==> config.mk <==
export PLATFORM = asap7
export DESIGN_NAME = spi_slave_sync
export DESIGN_NICKNAME = d
export VERILOG_FILES = /design/src/rtl/spi_pkg.sv /design/src/rtl/spi_sync_edge.sv /design/src/rtl/spi_slave_sync.sv
export SDC_FILE = /design/constraint.sdc
export NUM_CORES = 1
export LEC_CHECK = 0
export ABC_AREA = 1
export BUFFER_PORTS_ARGS = -buffer_cell BUFx4_ASAP7_75t_R
export CAP_MARGIN = 20
export CORE_MARGIN = 3
export CORE_UTILIZATION = 53
export CORNER = WC
export DETAILED_ROUTE_END_ITERATION = 8
export PLACE_DENSITY = 0.8
export SYNTH_ARGS = -nofsm -noshare
export SYNTH_HDL_FRONTEND = slang
export SYNTH_SLANG_ARGS = --single-unit
==> constraint.sdc <==
# times in ps, capacitances in fF
create_clock -name clk -period 380 [get_ports clk]
set_input_delay 19 -clock clk [delete_from_list [all_inputs] [get_ports clk]]
set_output_delay 19 -clock clk [all_outputs]
set_load 0.5 [all_outputs]
==> src/rtl/spi_pkg.sv <==
// Shared definitions for the system-clock SPI slave: word width,
// the idle transmit pattern and the controller state encoding.
package spi_pkg;

   localparam int SPI_WORD_W = 8;

   localparam logic [SPI_WORD_W-1:0] DEFAULT_TX_WORD = 8'hA5;

   typedef enum logic {
      ST_IDLE,
      ST_ACTIVE
   } spi_state_e;

endpackage

==> src/rtl/spi_sync_edge.sv <==
// Multi-flop synchronizer for one asynchronous SPI pin, followed by a
// registered rise/fall detector. The edge pulses come straight from
// flops, so the controller only ever sees clean single-cycle strobes.
module spi_sync_edge #(
   parameter int   STAGES      = 2,
   parameter logic RESET_LEVEL = 1'b0
) (
   input  logic clk,
   input  logic reset,
   input  logic async_in,
   output logic level,
   output logic rise,
   output logic fall
);

   logic [STAGES-1:0] sync_q;
   logic              level_prev;

   assign level = sync_q[STAGES-1];

   // Shift the raw pin through the synchronizer and register edge pulses
   // by comparing the synchronized level against its one-cycle-old copy.
   always_ff @(posedge clk) begin
      if (reset) begin
         sync_q     <= {STAGES{RESET_LEVEL}};
         level_prev <= RESET_LEVEL;
         rise       <= 1'b0;
         fall       <= 1'b0;
      end else begin
         sync_q     <= {sync_q[STAGES-2:0], async_in};
         level_prev <= sync_q[STAGES-1];
         rise       <= sync_q[STAGES-1] & ~level_prev;
         fall       <= ~sync_q[STAGES-1] & level_prev;
      end
   end

endmodule

==> src/rtl/spi_slave_sync.sv <==
// SPI mode-0 slave, MSB first, running entirely on the system clock.
// sclk, chip_select and mosi are oversampled; received words come out
// with a one-cycle strobe and transmit words go in through a one-word
// valid/ready buffer. Several words may follow each other under one
// chip-select assertion.
module spi_slave_sync
   import spi_pkg::*;
#(
   parameter int                    DATA_WIDTH  = SPI_WORD_W,
   parameter int                    SYNC_STAGES = 2,
   parameter logic [DATA_WIDTH-1:0] DEFAULT_TX  = DEFAULT_TX_WORD
) (
   input  logic                  clk,
   input  logic                  reset,
   input  logic                  sclk,
   input  logic                  chip_select,
   input  logic                  mosi,
   output logic                  miso,
   output logic                  miso_oe,
   input  logic [DATA_WIDTH-1:0] tx_data,
   input  logic                  tx_valid,
   output logic                  tx_ready,
   output logic [DATA_WIDTH-1:0] rx_data,
   output logic                  rx_valid,
   output logic                  tx_underrun,
   output logic                  busy
);

   localparam int                CNT_W    = $clog2(DATA_WIDTH);
   localparam logic [CNT_W-1:0] LAST_BIT = CNT_W'(DATA_WIDTH - 1);

   // Synchronized pin views and edge strobes
   logic sclk_rise;
   logic sclk_fall;
   logic sclk_level_unused;
   logic cs_assert;
   logic cs_deassert;
   logic cs_level_unused;
   logic mosi_level;
   logic mosi_rise_unused;
   logic mosi_fall_unused;

   // Controller state and datapath registers
   spi_state_e            state;
   spi_state_e            state_next;
   logic [CNT_W-1:0]      bit_cnt;
   logic [DATA_WIDTH-1:0] rx_shift;
   logic [DATA_WIDTH-1:0] tx_shift;
   logic                  word_done;
   logic                  rx_pending;
   logic [DATA_WIDTH-1:0] buf_data;
   logic                  buf_full;

   // Decoded actions for this cycle
   logic                  load_req;
   logic                  shift_rx;
   logic                  shift_tx;
   logic                  tx_write;
   logic [DATA_WIDTH-1:0] load_word;

   spi_sync_edge #(
      .STAGES      (SYNC_STAGES),
      .RESET_LEVEL (1'b0)
   ) u_sync_sclk (
      .clk      (clk),
      .reset    (reset),
      .async_in (sclk),
      .level    (sclk_level_unused),
      .rise     (sclk_rise),
      .fall     (sclk_fall)
   );

   // Chip select idles high, so its synchronizer comes out of reset
   // already deselected and cannot fake an assertion edge.
   spi_sync_edge #(
      .STAGES      (SYNC_STAGES),
      .RESET_LEVEL (1'b1)
   ) u_sync_cs (
      .clk      (clk),
      .reset    (reset),
      .async_in (chip_select),
      .level    (cs_level_unused),
      .rise     (cs_deassert),
      .fall     (cs_assert)
   );

   spi_sync_edge #(
      .STAGES      (SYNC_STAGES),
      .RESET_LEVEL (1'b0)
   ) u_sync_mosi (
      .clk      (clk),
      .reset    (reset),
      .async_in (mosi),
      .level    (mosi_level),
      .rise     (mosi_rise_unused),
      .fall     (mosi_fall_unused)
   );

   assign tx_ready = ~buf_full;
   assign tx_write = tx_valid & tx_ready;

   // A word load prefers the buffered word; a write landing in the same
   // cycle as the load is passed straight through; otherwise idle pattern.
   assign load_word = buf_full ? buf_data :
                      tx_write ? tx_data  : DEFAULT_TX;

   assign busy    = (state == ST_ACTIVE);
   assign miso_oe = busy;
   assign miso    = busy & tx_shift[DATA_WIDTH-1];

   // State register
   always_ff @(posedge clk) begin
      if (reset) begin
         state <= ST_IDLE;
      end else begin
         state <= state_next;
      end
   end

   // Next state and per-cycle actions; a chip-select release wins over
   // any sclk edge seen in the same cycle.
   always_comb begin
      state_next = state;
      load_req   = 1'b0;
      shift_rx   = 1'b0;
      shift_tx   = 1'b0;
      case (state)
         ST_IDLE: begin
            if (cs_assert) begin
               state_next = ST_ACTIVE;
               load_req   = 1'b1;
            end
         end
         ST_ACTIVE: begin
            if (cs_deassert) begin
               state_next = ST_IDLE;
            end else begin
               if (sclk_rise) begin
                  shift_rx = 1'b1;
               end
               if (sclk_fall) begin
                  if (word_done) begin
                     load_req = 1'b1;
                  end else begin
                     shift_tx = 1'b1;
                  end
               end
            end
         end
         default: begin
            state_next = ST_IDLE;
         end
      endcase
   end

   // Shift registers, bit counter and word-completion bookkeeping;
   // a completed word is published one cycle after its last bit lands.
   always_ff @(posedge clk) begin
      if (reset) begin
         bit_cnt     <= '0;
         rx_shift    <= '0;
         tx_shift    <= '0;
         word_done   <= 1'b0;
         rx_pending  <= 1'b0;
         rx_data     <= '0;
         rx_valid    <= 1'b0;
         tx_underrun <= 1'b0;
      end else begin
         rx_valid    <= 1'b0;
         tx_underrun <= 1'b0;

         if (rx_pending) begin
            rx_data    <= rx_shift;
            rx_valid   <= 1'b1;
            rx_pending <= 1'b0;
         end

         if (load_req) begin
            tx_shift    <= load_word;
            bit_cnt     <= '0;
            word_done   <= 1'b0;
            tx_underrun <= ~buf_full & ~tx_write;
         end else if (shift_tx) begin
            tx_shift <= {tx_shift[DATA_WIDTH-2:0], 1'b0};
         end

         if (shift_rx) begin
            rx_shift <= {rx_shift[DATA_WIDTH-2:0], mosi_level};
            if (bit_cnt == LAST_BIT) begin
               bit_cnt    <= '0;
               word_done  <= 1'b1;
               rx_pending <= 1'b1;
            end else begin
               bit_cnt <= bit_cnt + CNT_W'(1);
            end
         end
      end
   end

   // One-word transmit buffer: filled by an accepted write, emptied by a
   // word load. A write coinciding with a load bypasses the buffer.
   always_ff @(posedge clk) begin
      if (reset) begin
         buf_full <= 1'b0;
         buf_data <= '0;
      end else begin
         if (tx_write && !load_req) begin
            buf_full <= 1'b1;
            buf_data <= tx_data;
         end else if (load_req && buf_full) begin
            buf_full <= 1'b0;
         end
      end
   end

endmodule

-- After elaboration in Yosys (flattened, before gate mapping)
Cells that the tools add are included.
- register bits after elaboration: 53
- input port bits: 14
- output and inout port bits: 14
- logic and storage cells: 74
- $add $sub $neg: 1
- equal/unequal tests: 1
- muxes and demuxes: 28
- bitwise gates (word level): 16
- reduce and logical (&&, ||, !) cells: 8
- operators with widths (kind ; count):
    2-to-1 mux 8 bit ; 4
    2-to-1 mux 1 bit ; 19
    2-to-1 mux 3 bit ; 3
    inverter 1 bit ; 9
    bitwise AND 1 bit ; 7
    nonzero test 2 bit ; 3
    case mux 1 bit (2 select lines) ; 2
    OR reduction 2 bit ; 2
    adder 3 x 1 -> 3 bit (second input constant) ; 1
    equality test 3 bit (second input constant) ; 1
    logical AND 1 bit ; 2
    logical NOT 1 bit ; 1

-- Longest topological paths before layout
Gate-level depths: netlist of run 1.
- word-level depth: 7
- mapped depth: 7
- depth with buffers taken out: 6

-- Hierarchy
Synthesis of run 1 repeated with hierarchy kept, for this count alone.
- cell total of the unflattened synthesis: 287
- area total of the unflattened synthesis: 37.835 µm²
- by module, submodules not included (module ; times used ; cells each ; area an instance (µm²) ; seq. area each (µm²)):
    spi_slave_sync ; 1 ; 240 ; 29.729 ; 11.956
    spi_sync_edge (u_sync_mosi ...) ; 2 ; 16 ; 2.756 ; 1.458
    spi_sync_edge (u_sync_cs) ; 1 ; 15 ; 2.595 ; 1.458

-- Worst setup path after synthesis of run 1
Ideal clock, no wire load.
- path type: reg2reg
- from: register state, in the netlist busy
- to: register buf_full
- setup time: 28.5 ps
- data arrival time: 331.4 ps
- data required time: 351.5 ps
- slack: 20.1 ps
- stages on the path, launching flop included: 5
- path buffers: 1
- period minus slack after synthesis: 359.9 ps
- path through: DFFHQNx1 NOR2x1 AOI21x1 BUFx6f AND3x4
- word-level cells in the longest chain between the ends: 5
- elaborated cells between the ends (all ways): 7
- those cells by class: 2 x mux; 1 x bitwise; 4 x reduce/logical
- ends and longest elaborated chain (item ; line ; text):
    start, declared ; spi_slave_sync.sv:44 ; spi_state_e state;
    start signal, assigned ; spi_slave_sync.sv:116 ; state <= state_next;
    inverter 1 bit ; - ;
    case mux 1 bit (2 select lines) * ; spi_slave_sync.sv:127 ; case (state)
    logical NOT 1 bit ; spi_slave_sync.sv:207 ; if (tx_write && !load_req) begin
    logical AND 1 bit ; spi_slave_sync.sv:207 ;
    2-to-1 mux 1 bit / nonzero test 2 bit (equally long branches) ; - ;
    end signal, assigned ; spi_slave_sync.sv:204 ; buf_full <= 1'b0;
    end signal, assigned ; spi_slave_sync.sv:208 ; buf_full <= 1'b1;
    end signal, assigned ; spi_slave_sync.sv:211 ; buf_full <= 1'b0;
    end, declared ; spi_slave_sync.sv:52 ; logic buf_full;
Every way passes the cells marked *; elsewhere a longest branch is shown, timed or not.
A chain may end at the register's enable or synchronous reset.

-- Worst setup path after layout of run 1
- from: register state, in the netlist busy
- to: register buf_data[1]
- word-level cells in the longest chain between the ends: 4
- ends and longest elaborated chain (item ; line ; text):
    inverter 1 bit ; - ;
    case mux 1 bit (2 select lines) * ; spi_slave_sync.sv:127 ;
    logical NOT 1 bit * ; spi_slave_sync.sv:207 ;
    logical AND 1 bit * ; spi_slave_sync.sv:207 ;
    end signal, assigned ; spi_slave_sync.sv:209 ; buf_data <= tx_data;
    end, declared ; spi_slave_sync.sv:51 ; logic [DATA_WIDTH-1:0] buf_data;
Marks and branches as above.

==> results of run 1 <==
routing by layer:
layer,global-route usage (%),part of all wire [%],vias up
M1,-,-,961
M2,8.18,42,1144
M3,6.63,44,78
M4,2.10,10,15
M5,1.15,3.7,0
M6,0,0,0
M7,0,0,-
logic make-up (layout without fill, tap and decap cells):
family | count (synthesis) | in the layout
AOI/OAI and AO/OA | 80 | 80
buffers and inverters | 76 | 122
and+or+nand+nor | 74 | 74
DFF | 53 | 53
critical path: stages, from the launching register on:
cell	delay (ps)
DFFHQNx1	120
INVx5	28
NAND2x1	24
OAI21x1	76
OAI21x1	34
AOI21x1	21
BUFx2	36
cell type report:
type	instances	area (um2)
clock buffers	8	0.802
fillers	351	22.2
inverters	55	2.49
multi-input cells	154	16.0
flip-flops and latches	53	15.5
well taps	58	1.69
repair buffers	59	5.26
stage by stage:
| stage | setup WS (ps) | hold WS (ps) | area, um2 |
|---|---|---|---|
| 6_report | 20.8 | 7.74 | 41.7 |
| 5_1_grt | 5.15 | 0.886 | 41.7 |
| 4_1_cts | 9.06 | 7.01 | 41.6 |
| 3_5_place_dp | 32.2 | 68.5 | 39.1 |
| 3_3_place_gp | 31.3 | 68.1 | 39.1 |
| 2_1_floorplan | 20.1 | 30.0 | 35.6 |
timing repair:
| action | in CTS | in global routing |
|---|---|---|
| hold endpoints to repair | 18 | 0 |
| hold buffers | 23 | 0 |
| endpoints found under the setup margin | 0 | 4 |
| setup buffers | 0 | 1 |
path summary, 6_finish.rpt:
check	startpoint	endpoint	slack, ps	cells past startpoint
worst min register to register	u_sync_cs.sync_q[0]$_SDFF_PP1_	u_sync_cs.sync_q[1]$_SDFF_PP1_	67	1
worst max register to register	busy$_SDFF_PP0_	buf_data[1]$_SDFFE_PP0P_	21	6
worst max-delay path	busy$_SDFF_PP0_	buf_data[1]$_SDFFE_PP0P_	21	6
worst min-delay path	tx_valid	tx_underrun$_SDFF_PP0_	8	5
layout by cell type (no fill, tap or decap), types with 3 or more instances in the layout:
master	Yosys	routed
NAND3x1	6	6
AND3x1	3	3
AO21x1	17	17
INVx1	53	53
OA211x2	8	8
OAI21x1	20	20
NOR2x1	29	29
DFFHQNx1	53	53
AND2x2	4	4
AOI21x1	32	32
BUFx4	0	27
NAND2x1	28	28
BUFx2	16	33
flip-flops by register name, summed over array words and instances, names as in the netlist, 2 cells and up:
| signal | cells |
|---|---|
| u_sync_sclk.sync_q | 2 |
| rx_data | 8 |
| bit_cnt | 3 |
| u_sync_cs.sync_q | 2 |
| u_sync_mosi.sync_q | 2 |
| buf_data | 8 |
| tx_shift | 8 |
| rx_shift | 8 |
power breakdown:
group	internal [uW]	switching (uW)
logic	13.1	15.7
clock network	26.8	39.2
registers	133	1.93
==> impl_metrics.ini, run 1 <==
[die]
ioPinCount = 28
dieArea_um2 = 201
dieWidth_um = 14.2
row_count = 29
die_y_um = 14.2
core-area_um2 = 63.8
initial_core_util_pct = 55.7

[critical_path]
required_ps = 448
worstSetupEndpointType = register
path_max_fanout = 8
cp.arrival_ps = 428
crit_path_start_kind = register
crit_type = reg2reg

[timing]
hold_violations = 0
finClkSkew_ps = 9.56
tightest_slew_ps = 211
max_slew_margin_pct = 34.2
fmax_mhz = 2780
tns_ps = 0
min_period_ps = 359
setup_violations = 0
maxSlewViolCount = 0
grt_setup_unrepaired = no
finalCritPeriodShare_pct = 94.5

[cts]
cts_sinks = 53
clockBufferDepth = 2
cts_tree = built
clkSlewWorstSetupHoldPaths_ps = 70
numCtsBuffers = 5
clk_latency_ps = 87
root_buffer = BUFx2
h-tree-depth = 2
post_cts_resize_count = 0

[power_and_ir_drop]
cellLeakagePower_uw = 0.531
peakVddDrop_uv = 1610
finalPower_uw = 230
p_per_area_nw_per_um2 = 5530

[logic_synthesis]
synth_seq_cells = 53
synth_compound_area_share_pct = 24.8
synth_top_flop_cell = DFFHQNx1
synthCells = 283
post_synth_and_or_nand_nor_area_fraction_pct = 20.1
netlist_top_cells_count = 53 x DFFHQNx1, 53 x INVx1, 32 x AOI21x1
synthTopCellsByArea = DFFHQNx1 43%, AOI21x1 10%, NOR2x1 7.1%
synth_area_um2 = 35.6
synthArstFlopShare_pct = 0
synth_nets = 297
yosys.area_share.xor_xnor_pct = 0
yosysUniqueCellTypes = 22
syn_avg_cell_area_um2 = 0.126
yosys_warnings = 1
synth_seq_area_share_pct = 43.4
synthAdderAreaFrac_pct = 0
synth_comb_area_leader = compound AO/OA/AOI/OAI gates
synthDominantCellAreaShare_pct = 43.4
synth.largest_area_cell = DFFHQNx1

[detailed_routing]
postRouteAntennaNets = 0
m3_length_um = 249
routed_wl_um = 572
drc = 0
drt_pass1_iterations = 3
m2_length_um = 240
num_vias = 2198
viasPerCell = 5.68
drt-wirelength-per-cell_um = 1.48
first_iter_violations = 40
wl_m4_um = 60

[final_layout]
layout.nets = 342
final_cells = 387
drive_gt1_share_pct = 26.4
area_growth_syn_to_layout_pct = 17.1
diodes = 0
fin_util_pct = 65.3

[min_path]
hp-class = in2reg

[global_route]
grt_start_max_net_pins = 25
grt_pass1_wl_um = 975
overflow = 0
grt_pass1_vias = 2151
track_usage_pct = 3.69

[placed_design]
hpwlAfterDp_um = 428
placed_cells = 355
io_buffers = 27
place.gp.congestion = 0.530

[run_status]
status = finished, final reports clean

[run]
cap_violations = 0
Note: power is estimated with default switching activity, not from simulation.
==> run 2, diff against run 1 <==
--- a/config.mk
+++ b/config.mk
@@ -9,10 +9,11 @@
 export BUFFER_PORTS_ARGS = -buffer_cell BUFx4_ASAP7_75t_R
 export CAP_MARGIN = 20
 export CORE_MARGIN = 3
-export CORE_UTILIZATION = 53
+export CORE_UTILIZATION = 42
 export CORNER = WC
 export DETAILED_ROUTE_END_ITERATION = 8
-export PLACE_DENSITY = 0.8
+export PLACE_DENSITY = 0.67
+export RECOVER_POWER = 25
 export SYNTH_ARGS = -nofsm -noshare
 export SYNTH_HDL_FRONTEND = slang
 export SYNTH_SLANG_ARGS = --single-unit
==> run 2 against run 1 <==
  * Global-route usage down 0.52 points
  * Routed wire length up 0.52%
  * Sequential power hardly changed
  * Critical endpoint is now buf_data[4]$_SDFFE_PP0P_
==> impl_metrics.ini, run 2 (same netlist as run 1, synthesis figures left out) <==
[cts]
cts_sinks = 53
h-tree-depth = 2
clkSlewWorstSetupHoldPaths_ps = 74
post_cts_resize_count = 0
numCtsBuffers = 5
root_buffer = BUFx2
cts_tree = built
clockBufferDepth = 2
clk_latency_ps = 86

[final_layout]
diodes = 0
layout.nets = 340
multi_input_area_um2 = 16.0
fillers = 454
seq_area_um2 = 15.5
fin_util_pct = 50.7
final_cells = 393
drive_gt1_share_pct = 26.0
area_growth_syn_to_layout_pct = 16.5
final_cell_mix = 53 x INVx1, 53 x DFFHQNx1, 35 x BUFx2, 32 x AOI21x1, 29 x NOR2x1

[timing]
finClkSkew_ps = 10.2
hold_violations = 0
setup_violations = 0
fmax_mhz = 2740
tightest_slew_ps = 214
tns_ps = 0
finalCritPeriodShare_pct = 96.0
grt_setup_unrepaired = no
max_slew_margin_pct = 33.1
maxSlewViolCount = 0
min_period_ps = 365

[critical_path]
critPathSlowestCell = DFFHQNx1
cp.arrival_ps = 440
r2r_start = busy$_SDFF_PP0_
path_max_fanout = 19
startpoint = busy$_SDFF_PP0_
cpPeakStageDelay_ps = 131
crit_buf_inv = 2
cpMostUsedCell = AOI21x1
crit_type = reg2reg
cp.depth = 6
crit_family = flip-flops
required_ps = 455
ff2ff_path_depth = 6
rr_endpoint = buf_data[4]$_SDFFE_PP0P_
worstSetupEndpointType = register
reg2reg_slack_ps = 15
crit_path_start_kind = register
crit_chain = NOR2x1 -> AOI21x1 -> BUFx5 -> NAND3x1 -> AOI21x1 -> BUFx2
critPathCapture = buf_data[4]$_SDFFE_PP0P_

[die]
dieArea_um2 = 231
die_y_um = 15.2
ioPinCount = 28
row_count = 33
core-area_um2 = 81.8
dieWidth_um = 15.2
initial_core_util_pct = 43.5

[detailed_routing]
postRouteAntennaNets = 0
num_vias = 2155
first_iter_violations = 41
drt-wirelength-per-cell_um = 1.46
drt_pass1_iterations = 2
routed_wl_um = 575
drc = 0
viasPerCell = 5.48

[placed_design]
placed_cells = 364
hpwlAfterDp_um = 438
place.gp.congestion = 0.521
io_buffers = 27

[run_status]
status = finished, final reports clean

[global_route]
grt_start_max_net_pins = 25
grt_pass1_vias = 2018
grt_pass1_wl_um = 953
overflow = 0
track_usage_pct = 3.17

[power_and_ir_drop]
peakVddDrop_uv = 1830
cellLeakagePower_uw = 0.518
finalPower_uw = 221
p_per_area_nw_per_um2 = 5320

[min_path]
hp-class = in2reg

[run]
cap_violations = 0
run 2: changes by cell type in the layout (fill, tap and decap cells not counted), sizes merged:
cell / before / now
INV: 55 / 56
BUF: 67 / 64
run 2: how the worst min path moves through the flow:
stage | end | start | cells past startpoint | slack [ps]
final | tx_underrun$_SDFF_PP0_ | tx_valid | 5 | 14
after global routing | tx_shift[1]$_SDFFE_PP0P_ | tx_data[1] | 5 | 11
after CTS | tx_shift[1]$_SDFFE_PP0P_ | tx_data[1] | 5 | 12
after detailed placement | u_sync_cs.sync_q[1]$_SDFF_PP1_ | u_sync_cs.sync_q[0]$_SDFF_PP1_ | 1 | 68
after global placement | u_sync_cs.sync_q[1]$_SDFF_PP1_ | u_sync_cs.sync_q[0]$_SDFF_PP1_ | 1 | 68
after floorplan | u_sync_mosi.sync_q[0]$_SDFF_PP0_ | mosi | 1 | 30
run 2: metal layers:
| metal | vias to the layer above | GRT usage [%] | wire, um |
|---|---|---|---|
| M1 | 957 | - | - |
| M5 | 0 | 0.744 | 15 |
| M6 | 0 | 0 | 0 |
| M7 | - | 0 | 0 |
| M2 | 1133 | 7.28 | 254 |
| M4 | 14 | 1.55 | 46 |
| M3 | 51 | 5.85 | 260 |
run 2: metrics by stage:
step	hold slack [ps]	worst slack, ps	cell area (um2)
2_1_floorplan	30.0	20.1	35.6
3_3_place_gp	68.0	33.4	39.3
3_5_place_dp	68.1	31.8	39.3
4_1_cts	11.8	12.7	41.5
5_1_grt	11.2	1.48	41.5
6_report	14.2	15.1	41.5
run 2: final cells by class:
cell class | count | share of cell area (%)
multi-input combinational | 154 | 38.5
sequential | 53 | 37.3
timing repair buffer | 57 | 12.0
inverter | 55 | 6.01
tap | 66 | 4.64
clock buffer | 7 | 1.34
clock inverter | 1 | 0.176
run 2: tightest hold or removal path: cells and delay by family:
family                 cells  cell delay, ps
buffers and inverters      3              73
and+or+nand+nor            2              38
run 2: timing repair:
item | CTS | global route
hold buffers | 21 | 0
endpoints found under the setup margin | 0 | 0
endpoints found under the hold margin | 18 | 0
setup buffers | 0 | 0
run 2: power by group:
part	internal [uW]	switching (uW)
sequential	133	1.87
combinational	12.6	15.5
clock	17.3	39.5
==> run 3, diff against run 2 <==
==> constraint.sdc (replaced) <==
# times in ps, capacitances in fF
create_clock -name clk -period 445 [get_ports clk]
set_input_delay 22.25 -clock clk [delete_from_list [all_inputs] [get_ports clk]]
set_output_delay 22.25 -clock clk [all_outputs]
set_load 0.5 [all_outputs]
==> run 3 against run 2 <==
  * Worst hold slack got worse by 2.6 ps
  * Sequential share of layout area is 0.065 points lower
  * Fmax down 7.8%
  * Highest routed layer unchanged
  * Utilization grew 0.089 points
  * Largest cell class unchanged
  * Clock-buffer cell count is 2 lower
  * Power down 13%
==> impl_metrics.ini, run 3 (same netlist as run 1, synthesis figures left out) <==
[run_status]
status = finished, final reports clean

[power_and_ir_drop]
cellLeakagePower_uw = 0.520
p_per_area_nw_per_um2 = 4630
peakVddDrop_uv = 1540

[critical_path]
r2r_start = busy$_SDFF_PP0_
path_max_fanout = 19
required_ps = 516
ff2ff_path_depth = 6
rr_endpoint = buf_data[3]$_SDFFE_PP0P_
crit_type = reg2reg
worstSetupEndpointType = register
reg2reg_slack_ps = 49
crit_path_start_kind = register
cp.arrival_ps = 467

[detailed_routing]
drt-wirelength-per-cell_um = 1.52
wl_m4_um = 44
num_vias = 2162
routed_wl_um = 600
drc = 0
m3_length_um = 282
m2_length_um = 259
viasPerCell = 5.49
drt_pass1_iterations = 3
first_iter_violations = 19
postRouteAntennaNets = 0

[global_route]
grt_pass1_vias = 2154
grt_start_max_net_pins = 26
track_usage_pct = 3.25
grt_pass1_wl_um = 988
overflow = 0

[timing]
setup_violations = 0
finalCritPeriodShare_pct = 89.0
min_period_ps = 396
grt_setup_unrepaired = no
maxSlewViolCount = 0
max_slew_margin_pct = 32.4
hold_violations = 0
tns_ps = 0
fmax_mhz = 2530
tightest_slew_ps = 216
finClkSkew_ps = 11.4

[placed_design]
io_buffers = 27
placed_cells = 361
place.gp.congestion = 0.518
hpwlAfterDp_um = 448

[die]
core-area_um2 = 81.8
dieWidth_um = 15.2
initial_core_util_pct = 43.5
row_count = 33
ioPinCount = 28
die_y_um = 15.2
dieArea_um2 = 231

[final_layout]
drive_gt1_share_pct = 26.2
diodes = 0
final_cells = 394
area_growth_syn_to_layout_pct = 16.7
fillers = 419
final_cell_mix = 53 x INVx1, 53 x DFFHQNx1, 36 x BUFx2, 32 x AOI21x1, 29 x NOR2x1
layout.nets = 341

[run]
cap_violations = 0

[min_path]
hp-class = in2reg
min_path_cells = 5
hold_start = tx_valid
holdPathEnd = tx_underrun$_SDFF_PP0_

[cts]
numCtsBuffers = 5
clkSlewWorstSetupHoldPaths_ps = 80
clockBufferDepth = 2
cts_sinks = 53
clk_latency_ps = 90
post_cts_resize_count = 0
cts_tree = built
h-tree-depth = 2
root_buffer = BUFx2
## run 3: metrics by stage
step	power, uW	instance area (um2)	utilization [%]	setup WS, ps	hold WS [ps]
2_1_floorplan	137	35.6	-	85.1	33.2
3_3_place_gp	142	39.1	47.8	95.7	67.7
3_5_place_dp	142	39.1	47.8	91.9	68.6
4_1_cts	193	41.5	50.7	55.0	1.45
5_1_grt	199	41.5	50.8	35.4	8.53
6_report	192	41.5	50.8	49.0	11.6
## run 3: area by class of cell
type                       count  area (um2)  share of cell area, %
clock buffer                   5       0.365                  0.878
clock inverter                 3       0.321                  0.772
inverter                      55        2.49                   6.00
multi-input combinational    154        16.0                   38.5
sequential                    53        15.5                   37.2
tap                           66        1.92                   4.63
timing repair buffer          58        5.00                   12.0
## run 3: per-layer routing
metal | global-route usage [%] | part of all wire [%] | up-vias
M7 | 0 | 0 | -
M6 | 0 | 0 | 0
M5 | 0.796 | 2.2 | 0
M4 | 1.58 | 7.3 | 14
M3 | 6.35 | 47 | 55
M2 | 7.06 | 43 | 1134
M1 | - | - | 959
## run 3: how the worst max path moves through the flow
stage / startpoint / end / cells after the start
after floorplan: busy$_SDFF_PP0_ / buf_full$_SDFFE_PP0P_ / 4
after global placement: busy$_SDFF_PP0_ / buf_full$_SDFFE_PP0P_ / 4
after detailed placement: busy$_SDFF_PP0_ / tx_shift[4]$_SDFFE_PP0P_ / 5
after CTS: busy$_SDFF_PP0_ / buf_data[3]$_SDFFE_PP0P_ / 6
after global routing: busy$_SDFF_PP0_ / buf_data[3]$_SDFFE_PP0P_ / 6
final: busy$_SDFF_PP0_ / buf_data[3]$_SDFFE_PP0P_ / 6
## run 3: power by group
part	switching, uW	internal [uW]	leakage (uW)
combinational	13.4	10.9	0.370
sequential	1.68	114	0.140
clock	38.2	13.5	0.0104
## run 3: worst max-delay path: stages, from the launching register on
cell and delay (ps):
DFFHQNx1 133, NOR2x1 58, AOI21x1 25, BUFx3 69, NAND3x1 28, AOI21x1 21
BUFx2 35
## run 3: what timing repair did
action                    CTS  global route
setup buffers               0             0
hold buffers               24             1
hold endpoints to repair   29             1
